### src/rtl/fpau_pkg.sv
// Shared constants and helpers for the FP add/sub unit: default field widths and
// the derivation of the alignment-shift range.
package fpau_pkg;

  localparam int unsigned DefExpW = 8;
  localparam int unsigned DefManW = 23;
  localparam int unsigned DefGrs  = 3;

  // Smallest width able to hold values 0 .. value-1.
  function automatic int unsigned clog2(input int unsigned value);
    int unsigned res;
    res = 0;
    for (int unsigned i = 0; i < 32; i++) begin
      if ((64'd1 << i) < 64'(value)) res = i + 1;
    end
    return res;
  endfunction

  // Largest useful alignment shift: hidden bit + fraction + guard/round/sticky.
  function automatic int unsigned sh_max(input int unsigned man_w, input int unsigned grs);
    return man_w + 1 + grs;
  endfunction

endpackage

### src/rtl/exp_diff_sat.sv
// Combinational exponent subtract: ordering, equality, saturated magnitude and far flag.
module exp_diff_sat import fpau_pkg::*; #(
  parameter int unsigned EXP_W  = DefExpW,
  parameter int unsigned SH_MAX = sh_max(DefManW, DefGrs),
  parameter int unsigned SH_W   = clog2(SH_MAX + 1)
) (
  input  logic [EXP_W-1:0] exp_a_i,
  input  logic [EXP_W-1:0] exp_b_i,
  output logic             a_lt_b_o,
  output logic             exp_eq_o,
  output logic [SH_W-1:0]  shift_o,
  output logic             far_o
);

  logic [EXP_W:0] diff;
  logic [EXP_W:0] mag;

  always_comb begin
    // One extra bit so the MSB is the borrow, i.e. exp_a < exp_b.
    diff     = {1'b0, exp_a_i} - {1'b0, exp_b_i};
    mag      = diff[EXP_W] ? (~diff + (EXP_W+1)'(1)) : diff;
    a_lt_b_o = diff[EXP_W];
    exp_eq_o = (diff == '0);
    far_o    = (64'(mag) >= 64'(SH_MAX));
    shift_o  = far_o ? SH_W'(SH_MAX) : SH_W'(mag);
  end

endmodule

### src/rtl/exp_align_pipe.sv
// Two-stage exponent compare / alignment stage with valid/ready handshake.
// S1 registers operands and the exponent difference, S2 orders the operands.
module exp_align_pipe import fpau_pkg::*; #(
  parameter  int unsigned EXP_W  = DefExpW,
  parameter  int unsigned MAN_W  = DefManW,
  parameter  int unsigned GRS    = DefGrs,
  localparam int unsigned SH_MAX = sh_max(MAN_W, GRS),
  localparam int unsigned SH_W   = clog2(SH_MAX + 1)
) (
  input  logic             clk_i,
  input  logic             rst_i,
  input  logic             in_valid_i,
  output logic             in_ready_o,
  input  logic [EXP_W-1:0] in_exp_a_i,
  input  logic [MAN_W:0]   in_man_a_i,
  input  logic [EXP_W-1:0] in_exp_b_i,
  input  logic [MAN_W:0]   in_man_b_i,
  output logic             out_valid_o,
  input  logic             out_ready_i,
  output logic [EXP_W-1:0] out_exp_big_o,
  output logic [MAN_W:0]   out_man_big_o,
  output logic [MAN_W:0]   out_man_small_o,
  output logic [SH_W-1:0]  out_shift_o,
  output logic             out_far_o,
  output logic             out_swap_o,
  output logic             out_exp_eq_o
);

  // Stage 1 state
  logic             s1_valid_q;
  logic [EXP_W-1:0] s1_exp_a_q, s1_exp_b_q;
  logic [MAN_W:0]   s1_man_a_q, s1_man_b_q;
  logic             s1_a_lt_b_q, s1_eq_q, s1_man_lt_q, s1_far_q;
  logic [SH_W-1:0]  s1_shift_q;

  // Stage 2 state (drives the outputs directly)
  logic             s2_valid_q;
  logic [EXP_W-1:0] s2_exp_big_q, s2_exp_big_d;
  logic [MAN_W:0]   s2_man_big_q, s2_man_big_d;
  logic [MAN_W:0]   s2_man_small_q, s2_man_small_d;
  logic             s2_swap_q, s2_swap_d;
  logic [SH_W-1:0]  s2_shift_q;
  logic             s2_far_q, s2_eq_q;

  logic             d_a_lt_b, d_eq, d_far;
  logic [SH_W-1:0]  d_shift;
  logic             s1_ready, s2_ready;

  // A stage may load when empty or when its content leaves this cycle.
  assign s2_ready   = ~s2_valid_q | out_ready_i;
  assign s1_ready   = ~s1_valid_q | s2_ready;
  assign in_ready_o = s1_ready;

  exp_diff_sat #(
    .EXP_W  (EXP_W),
    .SH_MAX (SH_MAX),
    .SH_W   (SH_W)
  ) u_exp_diff_sat (
    .exp_a_i  (in_exp_a_i),
    .exp_b_i  (in_exp_b_i),
    .a_lt_b_o (d_a_lt_b),
    .exp_eq_o (d_eq),
    .shift_o  (d_shift),
    .far_o    (d_far)
  );

  always_comb begin
    // Equal exponents fall back to the mantissa; an exact tie keeps A as big.
    s2_swap_d      = s1_a_lt_b_q | (s1_eq_q & s1_man_lt_q);
    s2_exp_big_d   = s2_swap_d ? s1_exp_b_q : s1_exp_a_q;
    s2_man_big_d   = s2_swap_d ? s1_man_b_q : s1_man_a_q;
    s2_man_small_d = s2_swap_d ? s1_man_a_q : s1_man_b_q;
  end

  always_ff @(posedge clk_i) begin
    if (rst_i) begin
      s1_valid_q     <= 1'b0;
      s1_exp_a_q     <= '0;
      s1_exp_b_q     <= '0;
      s1_man_a_q     <= '0;
      s1_man_b_q     <= '0;
      s1_a_lt_b_q    <= 1'b0;
      s1_eq_q        <= 1'b0;
      s1_man_lt_q    <= 1'b0;
      s1_far_q       <= 1'b0;
      s1_shift_q     <= '0;
      s2_valid_q     <= 1'b0;
      s2_exp_big_q   <= '0;
      s2_man_big_q   <= '0;
      s2_man_small_q <= '0;
      s2_swap_q      <= 1'b0;
      s2_shift_q     <= '0;
      s2_far_q       <= 1'b0;
      s2_eq_q        <= 1'b0;
    end else begin
      if (s1_ready) begin
        s1_valid_q <= in_valid_i;
        if (in_valid_i) begin
          s1_exp_a_q  <= in_exp_a_i;
          s1_exp_b_q  <= in_exp_b_i;
          s1_man_a_q  <= in_man_a_i;
          s1_man_b_q  <= in_man_b_i;
          s1_a_lt_b_q <= d_a_lt_b;
          s1_eq_q     <= d_eq;
          s1_man_lt_q <= (in_man_a_i < in_man_b_i);
          s1_far_q    <= d_far;
          s1_shift_q  <= d_shift;
        end
      end
      if (s2_ready) begin
        s2_valid_q <= s1_valid_q;
        if (s1_valid_q) begin
          s2_exp_big_q   <= s2_exp_big_d;
          s2_man_big_q   <= s2_man_big_d;
          s2_man_small_q <= s2_man_small_d;
          s2_swap_q      <= s2_swap_d;
          s2_shift_q     <= s1_shift_q;
          s2_far_q       <= s1_far_q;
          s2_eq_q        <= s1_eq_q;
        end
      end
    end
  end

  assign out_valid_o     = s2_valid_q;
  assign out_exp_big_o   = s2_exp_big_q;
  assign out_man_big_o   = s2_man_big_q;
  assign out_man_small_o = s2_man_small_q;
  assign out_shift_o     = s2_shift_q;
  assign out_far_o       = s2_far_q;
  assign out_swap_o      = s2_swap_q;
  assign out_exp_eq_o    = s2_eq_q;

endmodule

### config.mk
export PLATFORM = ihp-sg13g2
export DESIGN_NAME = exp_align_pipe
export DESIGN_NICKNAME = d
export VERILOG_FILES = /design/src/rtl/fpau_pkg.sv /design/src/rtl/exp_diff_sat.sv /design/src/rtl/exp_align_pipe.sv
export SDC_FILE = /design/constraint.sdc
export NUM_CORES = 1
export LEC_CHECK = 0
export BUFFER_PORTS_ARGS = -buffer_cell sg13g2_buf_2
export CAP_MARGIN = 20
export CORE_UTILIZATION = 27
export CTS_CLUSTER_SIZE = 5
export DETAILED_ROUTE_END_ITERATION = 7
export HOLD_SLACK_MARGIN = 0.05
export PLACE_DENSITY_LB_ADDON = 0.25
export SYNTH_ARGS = -nofsm -noshare
export SYNTH_HDL_FRONTEND = slang
export SYNTH_HIERARCHICAL = 1
export SYNTH_SLANG_ARGS = --single-unit
### constraint.sdc
create_clock -name clk_i -period 2.1 [get_ports clk_i]
set_clock_uncertainty 0.05 [all_clocks]
set_input_delay 0.21 -clock clk_i [delete_from_list [all_inputs] [get_ports clk_i]]
set_output_delay 0.21 -clock clk_i [all_outputs]
set_load 0.02 [all_outputs]
# [Word level (Yosys, flattened, before mapping)]
# Index checks and enable logic that the tools add are counted.
[totals] regBits=139 latch_bits=0 ram_bits=0 romBits=0 input_bits=68 out_inout_bits=66 wordCells=37 n_memories=0
[classes] n_addsub=2 mul=0 div_mod_pow=0 n_lt_le_gt_ge=2 eq_ne=0 shift=0 muxes=5 bitwise=7 reduce_logical=3
[ops] operator="$mux 24" n=2
[ops] operator="$lt 24x24->1" n=1
[ops] operator="$add 9x1->9 const B" n=1
[ops] operator="$ge 9x5->1 const B" n=1
[ops] operator="$logic_not 9->1" n=1
[ops] operator="$mux 9" n=1
[ops] operator="$not 9->9" n=1
[ops] operator="$sub 8x8->9" n=1
[ops] operator="$mux 8" n=1
[ops] operator="$mux 5" n=1
[ops] operator="$reduce_and 2->1" n=2
[ops] operator="$or 1x1->1" n=3
[ops] operator="$not 1->1" n=2
[ops] operator="$and 1x1->1" n=1

# [Longest topological paths before layout]
# Gate-level depths: netlist (run 1).
[depth] ltp_word=6 ltp_mapped=13 mapped_depth_nobuf=11

# [By module]
# The synthesis (run 1) kept the hierarchy.
[by_module_without_submodules] mod="exp_align_pipe" instances=1 cells_per_inst=763 area_each_um2=12513.9 seq_area_each_um2=6809.4
[by_module_without_submodules] mod="exp_diff_sat" instances=1 cells_per_inst=148 area_each_um2=1543.8 seq_area_each_um2=0.0

# [Least setup slack after synthesis (run 1)]
# No wires, ideal clock.
[synth_path] kind="input-to-reg" start="in in_exp_b_i[0]" end="reg s1_shift_q[0]" setup_time_ps=126 arrival_ps=1664 required_ps=1924 path_slack_ps=260 cell_stages=12 n_path_buf=1 path_cell_list="nor2b_2 a221oi_1 nor4_2 o21ai_1 a22oi_1 buf_4 mux2_1 a221oi_1 a21o_2 nand4_1 nand2_1 a21oi_1"
[synth_via] elab_chain_cells=6
[synth_lines] element="start: declaration" line_no="exp_align_pipe.sv:16" rtl="input logic [EXP_W-1:0] in_exp_b_i,"
[synth_lines] element="$sub 8x8->9 (*)" line_no="exp_diff_sat.sv:20" rtl="diff = {1'b0, exp_a_i} - {1'b0, exp_b_i};"
[synth_lines] element="net d_a_lt_b" line_no="exp_align_pipe.sv:45" rtl="logic d_a_lt_b, d_eq, d_far;"
[synth_lines] element="$not 9->9" line_no="exp_diff_sat.sv:21" rtl="mag = diff[EXP_W] ? (~diff + (EXP_W+1)'(1)) : diff;"
[synth_lines] element="$add 9x1->9" line_no="exp_diff_sat.sv:21"
[synth_lines] element="$mux 9 (*)" line_no="exp_diff_sat.sv:21"
[synth_lines] element="$ge 9x5->1" line_no="exp_diff_sat.sv:24" rtl="far_o = (64'(mag) >= 64'(SH_MAX));"
[synth_lines] element="$mux 5 (*)" line_no="exp_diff_sat.sv:25" rtl="shift_o = far_o ? SH_W'(SH_MAX) : SH_W'(mag);"
[synth_lines] element="net d_shift[0]" line_no="exp_align_pipe.sv:46" rtl="logic [SH_W-1:0] d_shift;"
[synth_lines] element="end signal: assignment" line_no="exp_align_pipe.sv:107" rtl="s1_shift_q <= d_shift;"
[synth_lines] element="end: declaration" line_no="exp_align_pipe.sv:34" rtl="logic [SH_W-1:0] s1_shift_q;"
# The timed path passes the listed nets; every way through them passes the cells marked *.
# A chain may end at the register's enable or synchronous reset.

# [Final worst setup path (run 1)]
[layout_path] start="in in_exp_a_i[0]" end="reg s1_shift_q[0]"
[layout_via] elab_chain_cells=6
[layout_lines] element="start: declaration" line_no="exp_align_pipe.sv:14" rtl="input logic [EXP_W-1:0] in_exp_a_i,"
[layout_lines] element="$sub 8x8->9 (*)" line_no="exp_diff_sat.sv:20"
[layout_lines] element="net d_a_lt_b" line_no="exp_align_pipe.sv:45"
[layout_lines] element="$not 9->9" line_no="exp_diff_sat.sv:21"
[layout_lines] element="$add 9x1->9" line_no="exp_diff_sat.sv:21"
[layout_lines] element="$mux 9 (*)" line_no="exp_diff_sat.sv:21"
[layout_lines] element="$ge 9x5->1" line_no="exp_diff_sat.sv:24"
[layout_lines] element="$mux 5 (*)" line_no="exp_diff_sat.sv:25"
[layout_lines] element="net d_shift[0]" line_no="exp_align_pipe.sv:46"
# Marks and branches as above.

==> results.md, run 1 <==
- Metal2 WL: 17500 microns
- Row count: between 50 and 60
- Most used DFF post-synth: dfrbpq_1
- WL Metal3: about 15000 microns
- R2r setup slk: 0.40 ns
- Max-fanout violation count: 1
- Final period util: a little over nine tenths
- FF-to-FF End: s1_man_b_q[14]
- Clock Sinks: 139
- Drt wl/cell: between 20 and 25 microns
- Max-slew violations: 0
- Crit Path Class: in -> reg
- Largest net degree at the start of global routing: 17
- Mux contribution to synthesized area: around 7.9%
- Total wire length: roughly 33000 microns
- Violated checks: max-fanout violations
- Top cell type by total area after synthesis: dfrbpq_1
- CP startpoint kind: input pin
- Synth-to-Final Area Change: 36.1%
- R2R cell count: 8
- Logic gate share of total power: around 11%
- Clk root buf: buf_8
- Grt total ovfl: 0
- Peak VDD IR: 5.98 mV
- Initial antenna violation count: 0
- Starting density of the core: 27.7%
- Internal Power: roughly 0.0064 W
- Total power: approximately 0.008 W
- Sw Share: between 10% and 20%
- Max Cap Violations: 0
- Die height: 263 microns
- Die ar.: 69300 sq um
- Setup Viol. Count Final: 0
- Top cells by area, synth: dfrbpq_1 48%, nand2_1 9.2%, mux2_1 7.5%, nor2_1 6.7%, a21oi_1 6.5%
- Worst hold endpoint: s1_exp_a_q[7]
- Fin Hold WS: 0.0650 ns
- Arr. time, crit path: roughly 2.2 ns
- Pwr dens: between 400 and 500 nW/um^2
- FF-to-FF Start: out_valid_o
- Compound-Gate Fraction of Synth Area: between 10% and 20%
- Crit-path max FO: 5
- Vias in the first global route: between 7000 and 8000
- Fmax: 0.501 GHz
- Mean Syn Cell Area: roughly 15 sq um
- CTS Buffer Depth: 3
- Routed Antenna Nets: 0
- Switch Pwr: 0.00153 W
- IO Pins: about 130
- Metal4 wire length: 691 microns
- Simple-gate share of the synthesized area: 26.1%
- Minimum clock period: around 2 ns
- Synthesized flop and latch total: approximately 140
- H-tree Lvls: 5
- Post-synthesis sequential area ratio: between 40% and 50%
- Worst endpoint required time: 2.29 ns
- Final hold violations: 0
- Via-to-Cell Ratio: approximately 5.3
- Power share of the sequential group: around 48%
- Residual DRC: 0
- Worst skew pair latency: roughly 0.37 ns
- Synth warn: 4
- Nets@finish: 1401
- CTS tree: built
- Clk pwr share: 41.2%
- Mapped Cells: roughly 910
- RSZ-0062 raised after global routing: no
- Crit. End Element: register
- Yosys cell types: 36
- Largest family of logic cells by synthesized area: simple AND/OR/NAND/NOR gates
- Slew headroom: between 80% and 90%
- Hold WC Path Type: in -> reg
- Worst Hold Depth: 3
- Area of the mapped netlist: ~14000 sq um
- TritonCTS buffer count: 49
- HP Start: in_exp_a_i[7]
- Via count: slightly above 7000
- Core footprint: a little over 50000 sq um
- Routability cong.: a little under 0.5
- Status: finished with violations
- Antenna diodes: 0
- Tap Count: 0
- IO buf count: approximately 130
- Die X-Extent: between 200 and 300 microns
- First DRT Iteration DRCs: 339
- First-pass GRT wire length: between 50000 and 60000 microns
- Worst-path clk slew: 0.03 ns
- All-Layer GR Usage: between 6 and 7%
- Post-synth top area share: between 40% and 50%
- Initial DRT Pass Iterations: 4
- XOR/XNOR Fraction of Synth Area: about 2.7%
- Worst-Margin Slew: 0.363 ns
- Number of fill cells: 3264
- Post-detail-place hpwl: about 25000 microns
- P_leak: 2080 nW
- Fraction of final layout cells with drive strength greater than 1: 15.4%
==> cell usage after synthesis (2+ instances only) <==
cell,n
nand2_1,178
dfrbpq_1,139
nor2_1,130
a21oi_1,101
nor3_1,65
mux2_1,58
buf_1,34
nor2b_1,26
inv_1,22
buf_2,21
o21ai_1,19
xnor2_1,15
nand2b_1,12
a221oi_1,11
xor2_1,11
and2_1,8
nand3_1,8
a22oi_1,7
a21o_1,6
buf_4,6
nor4_1,6
nand4_1,4
mux2_2,3
or2_1,3
and3_1,2
and4_1,2
nand2b_2,2
nor2b_2,2
nor4_2,2
or3_1,2
==> timing repair <==
| action | CTS | global route |
|---|---|---|
| endpoints found under the setup margin | 0 | 4 |
| setup buffers | 0 | 7 |
| resized for setup | 0 | 2 |
| hold endpoints to repair | 61 | 0 |
| hold buffers | 62 | 0 |
==> power by group through the flow <==
| stage | clock network, W | logic, W | registers (W) |
|---|---|---|---|
| floorplan | 0 | 0.000470 | 0.00389 |
| global placement | 0 | 0.000781 | 0.00386 |
| detailed placement | 0 | 0.000783 | 0.00386 |
| CTS | 0.00335 | 0.000859 | 0.00383 |
| global route | 0.00348 | 0.000959 | 0.00385 |
| finish | 0.00329 | 0.000862 | 0.00383 |
==> final cells by class <==
class,count,area [sq um],share of cell area (%)
Sequential cell,139,6810,35.6
Multi-Input combinational cell,687,6580,34.4
Inverter,22,120,0.626
Clock inverter,11,59.9,0.313
Timing Repair Buffer,295,3050,16.0
Clock buffer,49,1500,7.86
Tie cell,139,1010,5.27
==> state kept, by name (all words and copies together) (netlist names) <==
| signal | flops |
|---|---|
| s1_man_b_q | 24 |
| out_man_small_o | 24 |
| s1_man_a_q | 24 |
| s1_far_q | 1 |
| s1_a_lt_b_q | 1 |
| out_swap_o | 1 |
| s1_exp_a_q | 8 |
| out_man_big_o | 24 |
| out_valid_o | 1 |
| s1_shift_q | 5 |
| s1_eq_q | 1 |
| out_shift_o | 5 |
| out_exp_big_o | 8 |
| s1_valid_q | 1 |
| out_exp_eq_o | 1 |
| s1_exp_b_q | 8 |
| s1_man_lt_q | 1 |
| out_far_o | 1 |
==> worst max path at each step <==
stage / slack (ns) / cells after the start / endpoint / startpoint
floorplan: 0.26 / 12 / s1_shift_q[0] / in_exp_b_i[0]
global placement: 0.03 / 13 / s1_shift_q[0] / in_exp_b_i[0]
detailed placement: -0.01 / 13 / s1_shift_q[0] / in_exp_b_i[0]
CTS: 0.04 / 14 / s1_shift_q[0] / in_exp_a_i[0]
global route: 0.0004 / 14 / s1_shift_q[0] / in_exp_a_i[4]
finish: 0.10 / 14 / s1_shift_q[0] / in_exp_a_i[0]
==> layer usage <==
layer   global-route usage [%]  share of wire [%]
Metal2                    15.0                 53
Metal5                       0              0.058
Metal4                   0.211                2.1
Metal3                    10.4                 45
==> worst max-delay path: stages <==
cell,delay (ns)
dlygate4sd3_1,0.36
buf_2,0.10
nor2b_2,0.09
a221oi_1,0.12
nor4_2,0.21
o21ai_1,0.11
a22oi_1,0.21
buf_2,0.15
mux2_2,0.19
xnor2_1,0.10
a21o_2,0.15
nand4_1,0.05
nand2_1,0.06
a21oi_1,0.07
==> cell families (layout without fill, tap and decap cells) <==
family	after synthesis	count (layout)
AO/OA/AOI/OAI	145	145
buffers and inverters	84	377
other	1	139
flip-flops	139	139
XOR/XNOR	26	26
AND/OR/NAND/NOR	455	455
multiplexers	61	61
==> stage by stage <==
step                      setup WS [ns]  TNS (ns)  cell area [sq um]  utilization, %  cells
after floorplan                   0.260         0              15100               -   1049
after global placement           0.0289         0              16500            32.5   1212
after detailed placement        -0.0101   -0.0101              16500            32.5   1213
after CTS                        0.0365         0              19100            37.6   1335
after global routing           0.000413         0              19100            37.7   1342
final                             0.103         0              19100            37.7   1342
==> placed cells by master, fill, tap and decap left out, types with 19 or more instances in the layout <==
master         netlist  routed
nor2b_1             26      25
inv_1               22      33
o21ai_1             19      19
nand2_1            178     178
nor2_1             130     130
buf_8                1      39
dfrbpq_1           139     139
dlygate4sd3_1        0      62
buf_1               34      88
nor3_1              65      65
tiehi                1     139
mux2_1              58      58
buf_2               21     139
a21oi_1            101     101
Note: power is estimated with default switching activity, not from simulation.
==> inputs of run 2 (changes only) <==
--- a/config.mk
+++ b/config.mk
@@ -7,10 +7,11 @@
 export LEC_CHECK = 0
 export BUFFER_PORTS_ARGS = -buffer_cell sg13g2_buf_2
 export CAP_MARGIN = 20
-export CORE_UTILIZATION = 27
+export CORE_UTILIZATION = 35
 export CTS_CLUSTER_SIZE = 5
 export DETAILED_ROUTE_END_ITERATION = 7
 export HOLD_SLACK_MARGIN = 0.05
+export MAX_ROUTING_LAYER = Metal4
 export PLACE_DENSITY_LB_ADDON = 0.25
 export SYNTH_ARGS = -nofsm -noshare
 export SYNTH_HDL_FRONTEND = slang
==> run 2 against run 1 <==
  * The flow still finishes with violations (max-fanout violations)
  * Via count fell by 0.17%
  * Hold slack improved by 0.049 ns
  * Maximum frequency is 0.57% higher
  * Sequential cell count is the same
  * Die area fell by 20%
  * Critical path type unchanged
  * Largest cell class unchanged
  * Largest power group unchanged
  * Highest routed layer is now Metal4
==> results.md, run 2 (synthesis results as in run 1) <==
- Drt wl/cell: 23.1 microns
- WL Metal3: about 13000 microns
- Total power: approximately 0.0079 W
- Row count: 52
- Final hold violations: 0
- Worst hold endpoint: s1_man_lt_q
- Max-fanout violation count: 1
- Max-slew violations: 0
- Die X-Extent: around 240 microns
- CTS tree: built
- Arr. time, crit path: around 2.2 ns
- Largest net degree at the start of global routing: 17
- Violated checks: max-fanout violations
- Metal2 WL: 17000 microns
- Vias in the first global route: approximately 7600
- Pwr dens: roughly 420 nW/um^2
- Routed Antenna Nets: 0
- Total wire length: 31000 microns
- Hold WC Path Type: in -> reg
- CP startpoint kind: input pin
- All-Layer GR Usage: about a tenth
- Nets@finish: 1400
- Clock Sinks: ~140
- Via count: ~7000
- CTS Buffer Depth: 3
- TritonCTS buffer count: slightly below 50
- Worst-path clk slew: 0.03 ns
- Synth-to-Final Area Change: 35.6%
- Setup Viol. Count Final: 0
- Number of fill cells: 2352
- Fraction of final layout cells with drive strength greater than 1: 15.7%
- First-pass GRT wire length: 49200 microns
- Via-to-Cell Ratio: approximately 5.3
- Worst Hold Depth: 4
- Most frequent cells in the layout: 178 x nand2_1, 148 x buf_2, 139 x dfrbpq_1, 139 x tiehi, 130 x nor2_1
- R2r setup slk: around 0.54 ns
- Die ar.: approximately 55000 sq um
- IO buf count: 133
- Residual DRC: 0
- Worst skew pair latency: between 0.3 and 0.4 ns
- First DRT Iteration DRCs: roughly 380
- Clk root buf: buf_8
- Crit. End Element: register
- Slew headroom: between 80% and 90%
- R2R cell count: 6
- Antenna diodes: 0
- HP Start: rst_i
- Minimum clock period: between 1.5 and 2 ns
- Crit-path max FO: 4
- Core footprint: slightly below 40000 sq um
- Routability cong.: approximately 0.6
- Status: finished with violations
- Crit Path Class: in -> reg
- Worst-Margin Slew: approximately 0.48 ns
- Initial DRT Pass Iterations: 4
- Initial antenna violation count: 0
- Tap Count: 0
- DP Area: around 16000 sq um
- Starting density of the core: roughly 36%
- Max Cap Violations: 0
- FF-to-FF End: out_man_small_o[7]
- Metal4 wire length: 567 microns
- Worst endpoint required time: 2.29 ns
- Grt total ovfl: 0
- Commonest non-fill, non-tap cell in the layout: nand2_1
- Fmax: roughly 0.5 GHz
- Post-detail-place hpwl: around 24000 microns
- IO Pins: between 100 and 150
- Area of the multi-input gates: about 6600 sq um
- Design area: 19100 sq um
- P_leak: 1370 nW
- Peak VDD IR: between 10 and 15 mV
- Die height: between 200 and 250 microns
- FF+latch area: between 6000 and 7000 sq um
- FF-to-FF Start: s1_eq_q
- Final period util: 94.6%
- H-tree Lvls: 5
==> run 2: cell count changes in the layout (fill, tap and decap cells not counted) <==
cell	change
nor2b_2	-1
nor2b_1	+1
or3_1	-1
or3_2	+1
buf_8	-6
dlygate4sd3_1	+3
buf_1	-7
buf_2	+9
==> run 2: worst max path at each step <==
stage             startpoint             to  slack (ns)  cells after the start
6_report       in_exp_b_i[0]  s1_shift_q[0]        0.11                     15
4_1_cts        in_exp_b_i[0]  s1_shift_q[0]        0.06                     14
2_1_floorplan  in_exp_b_i[0]  s1_shift_q[0]        0.26                     12
5_1_grt        in_exp_b_i[0]  s1_shift_q[0]       -0.01                     15
3_3_place_gp   in_exp_b_i[0]  s1_shift_q[0]         0.1                     13
3_5_place_dp   in_exp_b_i[0]  s1_shift_q[0]        0.04                     13
==> run 2: power by group <==
part / switching (W) / internal [W] / total [W]
clock: 0.000976 / 0.00227 / 0.00325
combinational: 0.000451 / 0.000393 / 0.000844
sequential: 0.0000569 / 0.00378 / 0.00383
total: 0.00148 / 0.00644 / 0.00792
==> run 2: per-stage QoR <==
step / TNS [ns] / std cells / hold WS (ns) / setup slack (ns) / util (%)
4_1_cts: 0 / 1339 / 0.113 / 0.0600 / 48.5
3_5_place_dp: 0 / 1214 / 0.239 / 0.0422 / 41.9
2_1_floorplan: 0 / 1049 / 0.223 / 0.260 / -
6_report: 0 / 1341 / 0.114 / 0.114 / 48.6
3_3_place_gp: 0 / 1214 / 0.237 / 0.0991 / 41.9
5_1_grt: -0.0192 / 1341 / 0.127 / -0.0129 / 48.6
==> run 2: what timing repair did <==
item / 4_1_cts / 5_1_grt
setup buffers: 0 / 2
hold buffers: 65 / 0
resized for setup: 0 / 1
endpoints found under the setup margin: 0 / 5
hold endpoints to repair: 64 / 0
==> run 2: routing by layer <==
layer | vias to the layer above | global-route usage, % | part of all wire (%)
Metal1 | 3874 | - | -
Metal2 | 3145 | 19.0 | 55
Metal3 | 117 | 11.8 | 43
Metal4 | 0 | 0 | 1.8
Metal5 | - | - | 0
==> run 2: layout make-up <==
cell class,count,area share (%)
Multi-Input combinational cell,687,34.5
Sequential cell,139,35.7
Tie cell,139,5.29
Inverter,22,0.628
Clock inverter,11,0.314
Clock buffer,49,7.89
Timing Repair Buffer,294,15.7
==> run 2: worst max-delay path: stages <==
cell and delay [ns]:
dlygate4sd3_1 0.34, buf_2 0.08, nor2b_2 0.16, a221oi_1 0.13
nor4_2 0.19, o21ai_1 0.12, a22oi_1 0.10, buf_2 0.12
buf_2 0.10, mux2_2 0.19, xnor2_1 0.08, a21o_2 0.13
nand4_1 0.12, nand2_1 0.05, a21oi_1 0.05
